[src/rtl/add_rr_sched.sv]
// add_rr_sched
//   Round-robin front end for a shared combinational adder. Two requesters
//   present operand pairs. One transaction is in flight at a time:
//   accept (IDLE) -> adder settles (ISSUE) -> hold result until taken (RESP).
//
// Ports
//   clk, rst                  clock, synchronous active-high reset
//   reqN_valid/ready/a/b      requester N operand pair handshake (N = 0, 1)
//   add_a, add_b              registered operands driven to the external adder
//   add_sum, add_cout         adder result returned combinationally
//   rsp_valid/ready           result handshake toward the consumer
//   rsp_id                    requester that owns the result
//   rsp_sum                   {add_cout, add_sum}, ADD_WIDTH+1 bits
//   op_cnt                    completed responses, wraps at 256
module add_rr_sched #(
  parameter int ADD_WIDTH = 4
) (
  input  logic                 clk,
  input  logic                 rst,
  input  logic                 req0_valid,
  output logic                 req0_ready,
  input  logic [ADD_WIDTH-1:0] req0_a,
  input  logic [ADD_WIDTH-1:0] req0_b,
  input  logic                 req1_valid,
  output logic                 req1_ready,
  input  logic [ADD_WIDTH-1:0] req1_a,
  input  logic [ADD_WIDTH-1:0] req1_b,
  output logic [ADD_WIDTH-1:0] add_a,
  output logic [ADD_WIDTH-1:0] add_b,
  input  logic [ADD_WIDTH-1:0] add_sum,
  input  logic                 add_cout,
  output logic                 rsp_valid,
  input  logic                 rsp_ready,
  output logic                 rsp_id,
  output logic [ADD_WIDTH:0]   rsp_sum,
  output logic [7:0]           op_cnt
);

  typedef enum logic [1:0] {IDLE, ISSUE, RESP} state_t;

  typedef struct packed {
    logic [ADD_WIDTH-1:0] a;
    logic [ADD_WIDTH-1:0] b;
  } opnd_t;

  state_t state;
  logic   rr_ptr;
  logic   grant;
  logic   accept;
  opnd_t  sel;

  // A lone requester always wins; rr_ptr only breaks ties. Recomputed every
  // cycle, so a requester that drops valid loses nothing it had claimed.
  always_comb begin
    grant = rr_ptr;
    if (req0_valid && !req1_valid)      grant = 1'b0;
    else if (req1_valid && !req0_valid) grant = 1'b1;
  end

  assign req0_ready = !rst && (state == IDLE) && req0_valid && !grant;
  assign req1_ready = !rst && (state == IDLE) && req1_valid &&  grant;
  assign accept     = req0_ready || req1_ready;
  assign sel        = grant ? opnd_t'{req1_a, req1_b} : opnd_t'{req0_a, req0_b};

  always_ff @(posedge clk) begin
    if (rst) begin
      state     <= IDLE;
      rr_ptr    <= 1'b0;
      rsp_valid <= 1'b0;
      rsp_id    <= 1'b0;
      rsp_sum   <= '0;
      add_a     <= '0;
      add_b     <= '0;
      op_cnt    <= '0;
    end else begin
      case (state)
        IDLE: begin
          if (accept) begin
            add_a  <= sel.a;
            add_b  <= sel.b;
            rsp_id <= grant;
            rr_ptr <= ~grant;
            state  <= ISSUE;
          end
        end
        // add_a/add_b have been stable for a full cycle; adder output is valid.
        ISSUE: begin
          rsp_sum   <= {add_cout, add_sum};
          rsp_valid <= 1'b1;
          state     <= RESP;
        end
        RESP: begin
          if (rsp_ready) begin
            rsp_valid <= 1'b0;
            op_cnt    <= op_cnt + 8'd1;
            state     <= IDLE;
          end
        end
        default: state <= IDLE;
      endcase
    end
  end

endmodule

[config.mk]
export PLATFORM = ihp-sg13g2
export DESIGN_NAME = add_rr_sched
export DESIGN_NICKNAME = d
export VERILOG_FILES = /design/src/rtl/add_rr_sched.sv
export SDC_FILE = /design/constraint.sdc
export NUM_CORES = 1
export LEC_CHECK = 0
export ABC_AREA = 1
export ABC_CLOCK_PERIOD_IN_PS = 1100
export BUFFER_PORTS_ARGS = -buffer_cell sg13g2_buf_2
export CAP_MARGIN = 20
export CORE_UTILIZATION = 50
export CTS_BUF_LIST = sg13g2_buf_8
export CTS_CLUSTER_SIZE = 8
export DETAILED_ROUTE_END_ITERATION = 10
export PLACE_DENSITY_LB_ADDON = 0.1
export SYNTH_ARGS = -nofsm -noshare
export SYNTH_HDL_FRONTEND = slang
export SYNTH_SLANG_ARGS = --single-unit
[constraint.sdc]
create_clock -name clk -period 1.1 [get_ports clk]
set_input_delay 0.22 -clock clk [delete_from_list [all_inputs] [get_ports clk]]
set_output_delay 0.22 -clock clk [all_outputs]
set_load 0.03 [all_outputs]
==> results by group, run 1 <==
Outcome
  – Status: finished, violations left
  – Violated checks: negative setup slack

Timing
  – Relative slew slack: 0.928
  – Tightest Pin Transition: 0.181 ns
  – Final min period: 1.14 ns
  – Final worst slack: -0.0351 ns
  – RSZ-0062 raised after global routing: true
  – Fmax achieved: 881 MHz
  – Final setup fails: 4
  – Hold Vio Cnt, Final: 0
  – Worst hold margin: 0.243 ns
  – Max-fanout violation count: 0
  – Setup TNS: -0.0737 ns
  – Slew Viols, Final: 0
  – Period utilization: 1.03
  – Clock Skews: 0.00170 ns

Worst setup path
  – Critical path depth: 6
  – Startpoint Class: register
  – Worst setup path startpoint: rr_ptr
  – Buffers and inverters on the worst path: 4
  – Worst R2R End: add_a[1]
  – CP Class: register to output port
  – Crit-path max FO: 2
  – Worst R2R Path Depth: 9
  – Critical Path RT: 0.88 ns
  – CP max stage delay: 0.20 ns
  – Reg2reg start: rr_ptr
  – Delay-heaviest family, CP: buffers and inverters
  – WP data arrival: 0.92 ns
  – Crit-path cells: inv_4 > o21ai_1 > buf_2 > nand2b_1 > inv_2 > buf_8
  – Reg2Reg Setup Slack: -0.02 ns
  – Crit-path slowest cell: dfrbpq_2
  – CP endpoint kind: output port
  – CP endpoint: req1_ready

Cells and area
  – N_diodes: 0
  – Area Growth Syn to Fin: 43.3%
  – FF+latch area: 0.00128 mm²
  – Fillers: 200
  – Fraction of layout cells with a size suffix above 1: 0.297
  – Design area: 0.00333 mm²
  – Fin util: 0.766
  – Layout Nets: 289
  – Multi-input gate area: 864 µm²

Yosys
  – Mean Syn Cell Area: 15.1 µm²
  – Dominant synthesized flop cell: dfrbpq_1
  – Synth area leader: dfrbpq_1
  – Synth top area cells: dfrbpq_1 (55%), nand2_1 (6.9%), o21ai_1 (6.6%)
  – Register area share after synthesis: 0.548
  – Netlist area before placement: 0.00233 mm²
  – Most common library cells after synthesis: dfrbpq_1 (26), nand2_1 (22), nor2_1 (21)
  – Top-area cell type share of the netlist area: 0.548
  – Ys Warns: 1
  – Cell with the most instances after synthesis: dfrbpq_1
  – Distinct cells, synth: 21
  – Number of synthesized register bits: 26
  – Cells after synthesis: 154

Clock network
  – CTS Buffer Depth: 2
  – TritonCTS clock tree: done
  – Worst-Skew Late Latency: 0.14 ns
  – Clock-pin slew on the worst setup and hold paths: 0.03 ns
  – Clock Tree Root: buf_8
  – CTS Sinks: 26
  – # H-tree levels: 2
  – Num CTS Buffers: 5

Floorplanning
  – Die area: 0.0107 mm²
  – # Taps: 0
  – Starting Density: 0.535
  – Die height: 103 µm
  – Die W: 103 µm
  – Std cell rows: 17
  – Core ar.: 0.00435 mm²
  – # IOs: 51

Detailed routing
  – DRC: 0
  – WL final: 5080 µm
  – DR pass1 iterations: 4
  – Vias: 1269
  – Via density: 4.83
  – Routed WL per cell: 19.3 µm
  – Routed Antenna Nets: 0
  – First DRT Iteration DRCs: 73

GRT
  – First-pass GRT wire length: 7800 µm
  – Initial antenna violation count: 0
  – Largest net degree at the start of global routing: 9
  – Vias in the first global route: 1297
  – Total global routing overflow: 0
  – GRT Util Overall: 0.0667

Placed design
  – Worst slack at placement: -0.0153 ns
  – GPL Wtd Cong: 0.529
  – Detailed placement HPWL: 3920 µm
  – Placed Instance Area: 0.00305 mm²
  – Port Buffers: 50

Pwr
  – Sw Share: 0.202
  – Lkg Pwr: 0.0842 µW
  – Internal power: 1890 µW
  – Part of the power in registers: 0.598
  – Worst vdd ir: 12000 µV
  – Clock power share: 0.237
  – Sw power: 478 µW
  – PwrDens: 710 mW/mm²
  – Combinational share of power: 0.164

Worst hold path
  – HP Class: input port to register
  – HP Start: add_sum[2]

Run
  – Max cap viols: 0
==> kinds of logic after synthesis <==
kind of cell | count (synthesis) | share of synthesized area
DFF | 26 | 0.548
other | 1 | 0.00312
AOI/OAI and AO/OA | 27 | 0.108
buffers and inverters | 26 | 0.0780
and+or+nand+nor | 74 | 0.264
==> layer usage <==
metal   track usage  routed length (µm)
Metal4            0                 103
Metal2        0.183                3000
Metal3       0.0958                1980
Metal5            0                   0
==> power by group through the flow <==
stage	registers [µW]	logic (µW)	clock network, µW
after CTS	1410	345	575
after detailed placement	1420	339	0
final	1410	388	562
after global routing	1420	428	619
after global placement	1420	330	0
after floorplan	1480	150	0
==> state kept, by name (all words and copies together) (netlist names) <==
name       count
rsp_id         1
add_a          4
add_b          4
op_cnt         8
rsp_sum        5
rr_ptr         1
state          2
rsp_valid      1
==> per-stage QoR <==
| step | std cells | total power, µW |
|---|---|---|
| floorplan | 179 | 1630 |
| global placement | 242 | 1750 |
| detailed placement | 242 | 1760 |
| CTS | 252 | 2330 |
| global route | 263 | 2470 |
| finish | 263 | 2370 |
==> layout make-up <==
cell class	instances	share of cell area
tie cells	26	0.0566
multi-input cells	101	0.259
inverters	22	0.0425
repair buffers	81	0.220
flip-flops and latches	26	0.383
clock inverters	2	0.00327
clock buffers	5	0.0354
==> worst reg2reg max path: stages (launching register included) <==
cell and delay [ns]:
dfrbpq_2 0.20, inv_4 0.03, o21ai_1 0.16, buf_2 0.14, buf_8 0.08, nand2_2 0.06
buf_2 0.10, o21ai_1 0.10, nor2_1 0.06, nor2_1 0.07
==> worst min-delay path by stage <==
stage                 endpoint  depth (start not counted)
floorplan            op_cnt[0]                          1
global placement        rsp_id                          2
detailed placement      rsp_id                          2
CTS                 rsp_sum[2]                          3
global route        rsp_sum[2]                          3
finish              rsp_sum[2]                          3
==> cells in the final DEF, fill, tap and decap left out, types with 3 or more instances in the layout <==
cell,synthesis,routed
o21ai_1,17,17
nand2_2,3,3
nand3_1,11,11
dfrbpq_1,26,24
nor2b_1,5,5
inv_1,16,16
buf_1,2,25
inv_2,4,6
nor2_1,21,21
a21oi_1,9,9
nor3_1,6,6
buf_8,0,8
nand2_1,22,22
buf_2,0,53
tiehi,1,26
==> timing repair <==
item                                    in CTS  in global routing
endpoints found under the setup margin       1                  8
gates cloned                                 0                  0
gates resized for setup                      1                 10
hold buffers                                 0                  0
setup buffers                                3                 11
pin swaps                                    1                  7
(Power assumes the default switching activity.)
==> run 2: changes to the inputs <==
--- a/config.mk
+++ b/config.mk
@@ -9,6 +9,7 @@
 export ABC_CLOCK_PERIOD_IN_PS = 1100
 export BUFFER_PORTS_ARGS = -buffer_cell sg13g2_buf_2
 export CAP_MARGIN = 20
+export CORE_MARGIN = 25
 export CORE_UTILIZATION = 50
 export CTS_BUF_LIST = sg13g2_buf_8
 export CTS_CLUSTER_SIZE = 8
==> results by group, run 2 (synthesis results as in run 1) <==
Floorplanning
  – Std cell rows: 17 (unchanged)
  – # Taps: 0 (unchanged)
  – Die W: 118 µm (was 103 µm)
  – # IOs: 51 (unchanged)
  – Starting Density: 0.535 (unchanged)
  – Die height: 118 µm (was 103 µm)
  – Die area: 0.0140 mm² (was 0.0107 mm²)
  – Core ar.: 0.00435 mm² (unchanged)

Worst setup path
  – Crit-path cells: inv_2 > nand3_1 > nand2b_2 > nand2b_1 > inv_2 > buf_8 (was inv_4 > o21ai_1 > buf_2 > nand2b_1 > inv_2 > buf_8)
  – Crit-path max FO: 3 (was 2)
  – Delay-heaviest family, CP: simple AND/OR/NAND/NOR gates (was buffers and inverters)
  – Crit-path slowest cell: dfrbpq_2 (unchanged)
  – Buffers and inverters on the worst path: 3 (was 4)
  – Critical Path RT: 0.88 ns (about the same)
  – CP Class: register to output port (unchanged)
  – Startpoint Class: register (unchanged)
  – CP max stage delay: 0.19 ns (was 0.20 ns)
  – CP endpoint kind: output port (unchanged)
  – WP data arrival: 0.88 ns (was 0.92 ns)
  – Crit-path most repeated cell: inv_2

Clock network
  – CTS Buffer Depth: 2 (unchanged)
  – Worst-Skew Late Latency: 0.14 ns (about the same)
  – Clock Tree Root: buf_8 (unchanged)
  – Clock-pin slew on the worst setup and hold paths: 0.03 ns (about the same)
  – TritonCTS clock tree: done (unchanged)
  – CTS Sinks: 26 (unchanged)
  – CTS Hold Bufs: 0 (unchanged)
  – Num CTS Buffers: 5 (unchanged)
  – # H-tree levels: 2 (unchanged)

Detailed routing
  – Metal3 WL: 2020 µm (was 1980 µm)
  – WL final: 5300 µm (was 5080 µm)
  – Vias: 1252 (was 1269)
  – Routed Metal4 length: 77 µm (was 103 µm)
  – Routed WL per cell: 20.5 µm (was 19.3 µm)
  – DR pass1 iterations: 3 (was 4)
  – Via density: 4.83 (about the same)
  – DRC: 0 (unchanged)
  – Metal2 wire length: 3200 µm (was 3000 µm)
  – Routed Antenna Nets: 0 (unchanged)
  – First DRT Iteration DRCs: 90 (was 73)

Cells and area
  – Area Growth Syn to Fin: 41.5% (was 43.3%)
  – Design area: 0.00329 mm² (was 0.00333 mm²)
  – Commonest non-fill, non-tap cell in the layout: buf_2 (unchanged)
  – Fraction of layout cells with a size suffix above 1: 0.293 (was 0.297)
  – Most frequent cells in the layout: buf_2 (51), tiehi (26), dfrbpq_1 (24), buf_1 (23), nand2_1 (22) (was buf_2 (53), tiehi (26), buf_1 (25), dfrbpq_1 (24), nand2_1 (22))
  – Fillers: 222 (was 200)
  – Max reg flops: 8 (unchanged)
  – Layout Nets: 285 (was 289)
  – N_diodes: 0 (unchanged)
  – Regs by FF count: op_cnt (8), rsp_sum (5) (unchanged)
  – Biggest register: op_cnt (unchanged)

Timing
  – Final min period: 1.10 ns (was 1.14 ns)
  – Relative slew slack: 0.929 (was 0.928)
  – Max-fanout violation count: 0 (unchanged)
  – Tightest Pin Transition: 0.178 ns (was 0.181 ns)
  – Period utilization: 1.00 (was 1.03)
  – Fmax achieved: 910 MHz (was 881 MHz)
  – Slew Viols, Final: 0 (unchanged)
  – Clock Skews: 0.00243 ns (was 0.00170 ns)
  – Hold Vio Cnt, Final: 0 (unchanged)
  – Final setup fails: 0 (was 4)
  – RSZ-0062 raised after global routing: true (unchanged)

Pwr
  – Sw Share: 0.201 (was 0.202)
  – Internal power: 1880 µW (was 1890 µW)
  – Power Total: 2350 µW (was 2370 µW)
  – PwrDens: 714 mW/mm² (was 710 mW/mm²)
  – Sw power: 473 µW (was 478 µW)
  – Clock power share: 0.237 (about the same)
  – Part of the power in registers: 0.603 (was 0.598)
  – Lkg Pwr: 0.0825 µW (was 0.0842 µW)
  – Combinational share of power: 0.160 (was 0.164)
  – Worst vdd ir: 5840 µV (was 12000 µV)

GRT
  – Largest net degree at the start of global routing: 9 (unchanged)
  – Vias in the first global route: 1254 (was 1297)
  – GRT Util Overall: 0.0543 (was 0.0667)
  – Total global routing overflow: 0 (unchanged)
  – First-pass GRT wire length: 8270 µm (was 7800 µm)
  – Initial antenna violation count: 0 (unchanged)

Run
  – Max cap viols: 0 (unchanged)

Placed design
  – Detailed placement HPWL: 4380 µm (was 3920 µm)
  – Placed Instance Area: 0.00304 mm² (was 0.00305 mm²)
  – Port Buffers: 50 (unchanged)
  – GPL Wtd Cong: 0.534 (was 0.529)

Outcome
  – Status: finished, final reports clean (was finished, violations left)

Worst hold path
  – HP Class: input port to register (unchanged)
run 2: path summary, 6_finish.rpt:
check	cells after the start	to	slack, ns	startpoint
worst max register to register	8	add_b[0]	0.06	state[1]
worst max-delay path	6	req1_ready	0.0005	state[1]
worst min register to register	2	rsp_id	0.31	rsp_id
worst min-delay path	3	rsp_sum[4]	0.24	add_cout
run 2: power by group through the flow:
stage               registers (µW)  clock network [µW]  logic [µW]
floorplan                     1480                   0         150
global placement              1420                   0         332
detailed placement            1420                   0         343
CTS                           1410                 575         351
global route                  1420                 622         413
finish                        1420                 558         376
run 2: layer usage:
metal,vias up,global-route usage,part of all wire
Metal2,531,0.153,0.60
Metal5,-,0,0
Metal4,0,0.000334,0.015
Metal1,697,-,-
Metal3,24,0.0732,0.38
run 2: per-stage QoR:
| step | setup TNS, ns | worst slack [ns] | hold WS [ns] | util | cells |
|---|---|---|---|---|---|
| after CTS | 0 | 0.000830 | 0.238 | 0.739 | 252 |
| after global routing | -0.0863 | -0.0485 | 0.243 | 0.757 | 259 |
| after global placement | -0.00477 | -0.00477 | 0.288 | 0.698 | 241 |
| final | 0 | 0.000533 | 0.241 | 0.757 | 259 |
| after floorplan | 0 | 0.122 | 0.279 | - | 179 |
| after detailed placement | -0.0794 | -0.0254 | 0.305 | 0.698 | 241 |
run 2: layout make-up:
class,count,area [µm²],share of cell area
clock buffers,5,118,0.0358
clock inverters,2,10.9,0.00331
inverters,22,142,0.0430
multi-input cells,101,864,0.262
flip-flops and latches,26,1280,0.388
tie cells,26,189,0.0573
repair buffers,77,691,0.210
run 2: timing repair:
| item | CTS | global route |
|---|---|---|
| gates resized for setup | 4 | 7 |
| gates cloned | 0 | 0 |
| setup endpoints to repair | 1 | 8 |
| pin swaps | 1 | 3 |
| setup buffers | 4 | 9 |
run 2: worst reg2reg max path: stages, from the launching register on:
cell,delay (ns)
dfrbpq_2,0.19
inv_2,0.03
nand3_1,0.14
nand2b_2,0.17
buf_1,0.09
nand2_2,0.08
buf_8,0.10
o21ai_1,0.06
nor2_1,0.06
==> run 3: changes to the inputs <==
--- a/config.mk
+++ b/config.mk
@@ -10,7 +10,7 @@
 export BUFFER_PORTS_ARGS = -buffer_cell sg13g2_buf_2
 export CAP_MARGIN = 20
 export CORE_MARGIN = 25
-export CORE_UTILIZATION = 50
+export CORE_UTILIZATION = 25
 export CTS_BUF_LIST = sg13g2_buf_8
 export CTS_CLUSTER_SIZE = 8
 export DETAILED_ROUTE_END_ITERATION = 10
==> results by group, run 3 (synthesis results as in run 1) <==
Outcome
  – Status: finished, final reports clean (unchanged)

Timing
  – Fmax achieved: 926 MHz (was 910 MHz)
  – Final setup fails: 0 (unchanged)
  – Final min period: 1.08 ns (was 1.10 ns)
  – Max-fanout violation count: 0 (unchanged)
  – Tightest Pin Transition: 0.200 ns (was 0.178 ns)
  – RSZ-0062 raised after global routing: true (unchanged)
  – Hold Vio Cnt, Final: 0 (unchanged)
  – Period utilization: 0.982 (was 1.00)
  – Clock Skews: 0.00173 ns (was 0.00243 ns)
  – Relative slew slack: 0.920 (was 0.929)
  – Slew Viols, Final: 0 (unchanged)
  – Worst hold margin: 0.239 ns (was 0.241 ns)

Cells and area
  – Design area: 0.00337 mm² (was 0.00329 mm²)
  – Regs by FF count: op_cnt (8), rsp_sum (5) (unchanged)
  – Biggest register: op_cnt (unchanged)
  – Layout Nets: 287 (was 285)
  – Commonest non-fill, non-tap cell in the layout: buf_2 (unchanged)
  – Most frequent cells in the layout: buf_2 (51), tiehi (26), dfrbpq_1 (23), buf_1 (23), nand2_1 (21) (was buf_2 (51), tiehi (26), dfrbpq_1 (24), buf_1 (23), nand2_1 (22))
  – N_diodes: 0 (unchanged)
  – Fraction of layout cells with a size suffix above 1: 0.330 (was 0.293)
  – Max reg flops: 8 (unchanged)
  – Area Growth Syn to Fin: 44.8% (was 41.5%)

Placed design
  – Port Buffers: 50 (unchanged)
  – GPL Wtd Cong: 0.523 (was 0.534)
  – Placed Instance Area: 0.00308 mm² (was 0.00304 mm²)
  – Detailed placement HPWL: 4350 µm (was 4380 µm)

Detailed routing
  – Routed Antenna Nets: 0 (unchanged)
  – WL final: 5280 µm (was 5300 µm)
  – DR pass1 iterations: 2 (was 3)
  – Via density: 4.47 (was 4.83)
  – Vias: 1167 (was 1252)
  – Routed WL per cell: 20.2 µm (was 20.5 µm)
  – DRC: 0 (unchanged)
  – First DRT Iteration DRCs: 34 (was 90)

Worst hold path
  – HP Class: input port to register (unchanged)

GRT
  – Total global routing overflow: 0 (unchanged)
  – Initial antenna violation count: 0 (unchanged)
  – First-pass GRT wire length: 8080 µm (was 8270 µm)
  – GRT Util Overall: 0.0351 (was 0.0543)
  – Largest net degree at the start of global routing: 9 (unchanged)
  – Vias in the first global route: 1274 (was 1254)

Floorplanning
  – Core ar.: 0.00907 mm² (was 0.00435 mm²)
  – Std cell rows: 25 (was 17)
  – # Taps: 0 (unchanged)
  – Starting Density: 0.256 (was 0.535)
  – Die height: 146 µm (was 118 µm)
  – Die W: 146 µm (was 118 µm)
  – # IOs: 51 (unchanged)
  – Die area: 0.0215 mm² (was 0.0140 mm²)

Worst setup path
  – Startpoint Class: register (unchanged)
  – WP data arrival: 0.86 ns (was 0.88 ns)
  – Critical Path RT: 0.88 ns (about the same)
  – CP endpoint kind: output port (unchanged)
  – Crit-path max FO: 3 (unchanged)
  – CP Class: register to output port (unchanged)

Clock network
  – TritonCTS clock tree: done (unchanged)
  – Clock Tree Root: buf_8 (unchanged)
  – Clock-pin slew on the worst setup and hold paths: 0.03 ns (about the same)
  – CTS Buffer Depth: 2 (unchanged)
  – # H-tree levels: 2 (unchanged)
  – CTS Hold Bufs: 0 (unchanged)
  – CTS Sinks: 26 (unchanged)
  – Num CTS Buffers: 5 (unchanged)
  – Worst-Skew Late Latency: 0.14 ns (about the same)

Pwr
  – Worst vdd ir: 4030 µV (was 5840 µV)
  – Lkg Pwr: 0.367 µW (was 0.0825 µW)
  – PwrDens: 705 mW/mm² (was 714 mW/mm²)

Run
  – Max cap viols: 0 (unchanged)
[run 3: path summary, 6_finish.rpt]
check	start	endpoint	slack [ns]	cells past startpoint
max	state[1]	req1_ready	0.02	6
max reg2reg	state[1]	rsp_id	0.06	9
min	add_sum[2]	rsp_sum[2]	0.24	3
min reg2reg	rr_ptr	rr_ptr	0.31	2
[run 3: layout make-up]
| type | instances | area (µm²) |
|---|---|---|
| Clock buffer | 5 | 118 |
| Tie cell | 26 | 189 |
| Multi-Input combinational cell | 101 | 889 |
| Fill cell | 617 | 5700 |
| Clock inverter | 2 | 10.9 |
| Inverter | 22 | 143 |
| Timing Repair Buffer | 79 | 738 |
| Sequential cell | 26 | 1280 |
[run 3: through the flow]
| step | setup WS [ns] | setup TNS, ns | cells | utilization | total power, µW |
|---|---|---|---|---|---|
| final | 0.0196 | 0 | 261 | 0.371 | 2370 |
| after global routing | -0.0904 | -0.153 | 261 | 0.371 | 2490 |
| after CTS | -0.0457 | -0.0819 | 260 | 0.365 | 2390 |
| after detailed placement | -0.0456 | -0.0456 | 243 | 0.339 | 1780 |
| after global placement | -0.0576 | -0.0576 | 243 | 0.339 | 1780 |
| after floorplan | 0.122 | 0 | 179 | - | 1630 |
[run 3: where the power goes]
group	total, µW	internal, µW	switching [µW]
Clock	570	341	229
Combinational	389	166	224
Sequential	1410	1390	27.7
[run 3: metal layers]
metal   track usage  part of all wire  wire, µm
Metal2       0.0784              0.52      2740
Metal3       0.0634              0.48      2540
Metal4            0                 0         0
Metal5            0                 0         0
[run 3: timing repair]
| item | CTS | global route |
|---|---|---|
| resized for setup | 5 | 14 |
| setup buffers | 10 | 3 |
| pin swaps | 2 | 2 |
| setup endpoints to repair | 2 | 11 |
[run 3: worst max-delay path, cell delays in order (launching register included)]
cell and delay [ns]:
dfrbpq_2 0.19, inv_2 0.03, nand3_1 0.12, nand2b_2 0.14, nand2b_2 0.12, inv_2 0.04
buf_8 0.08
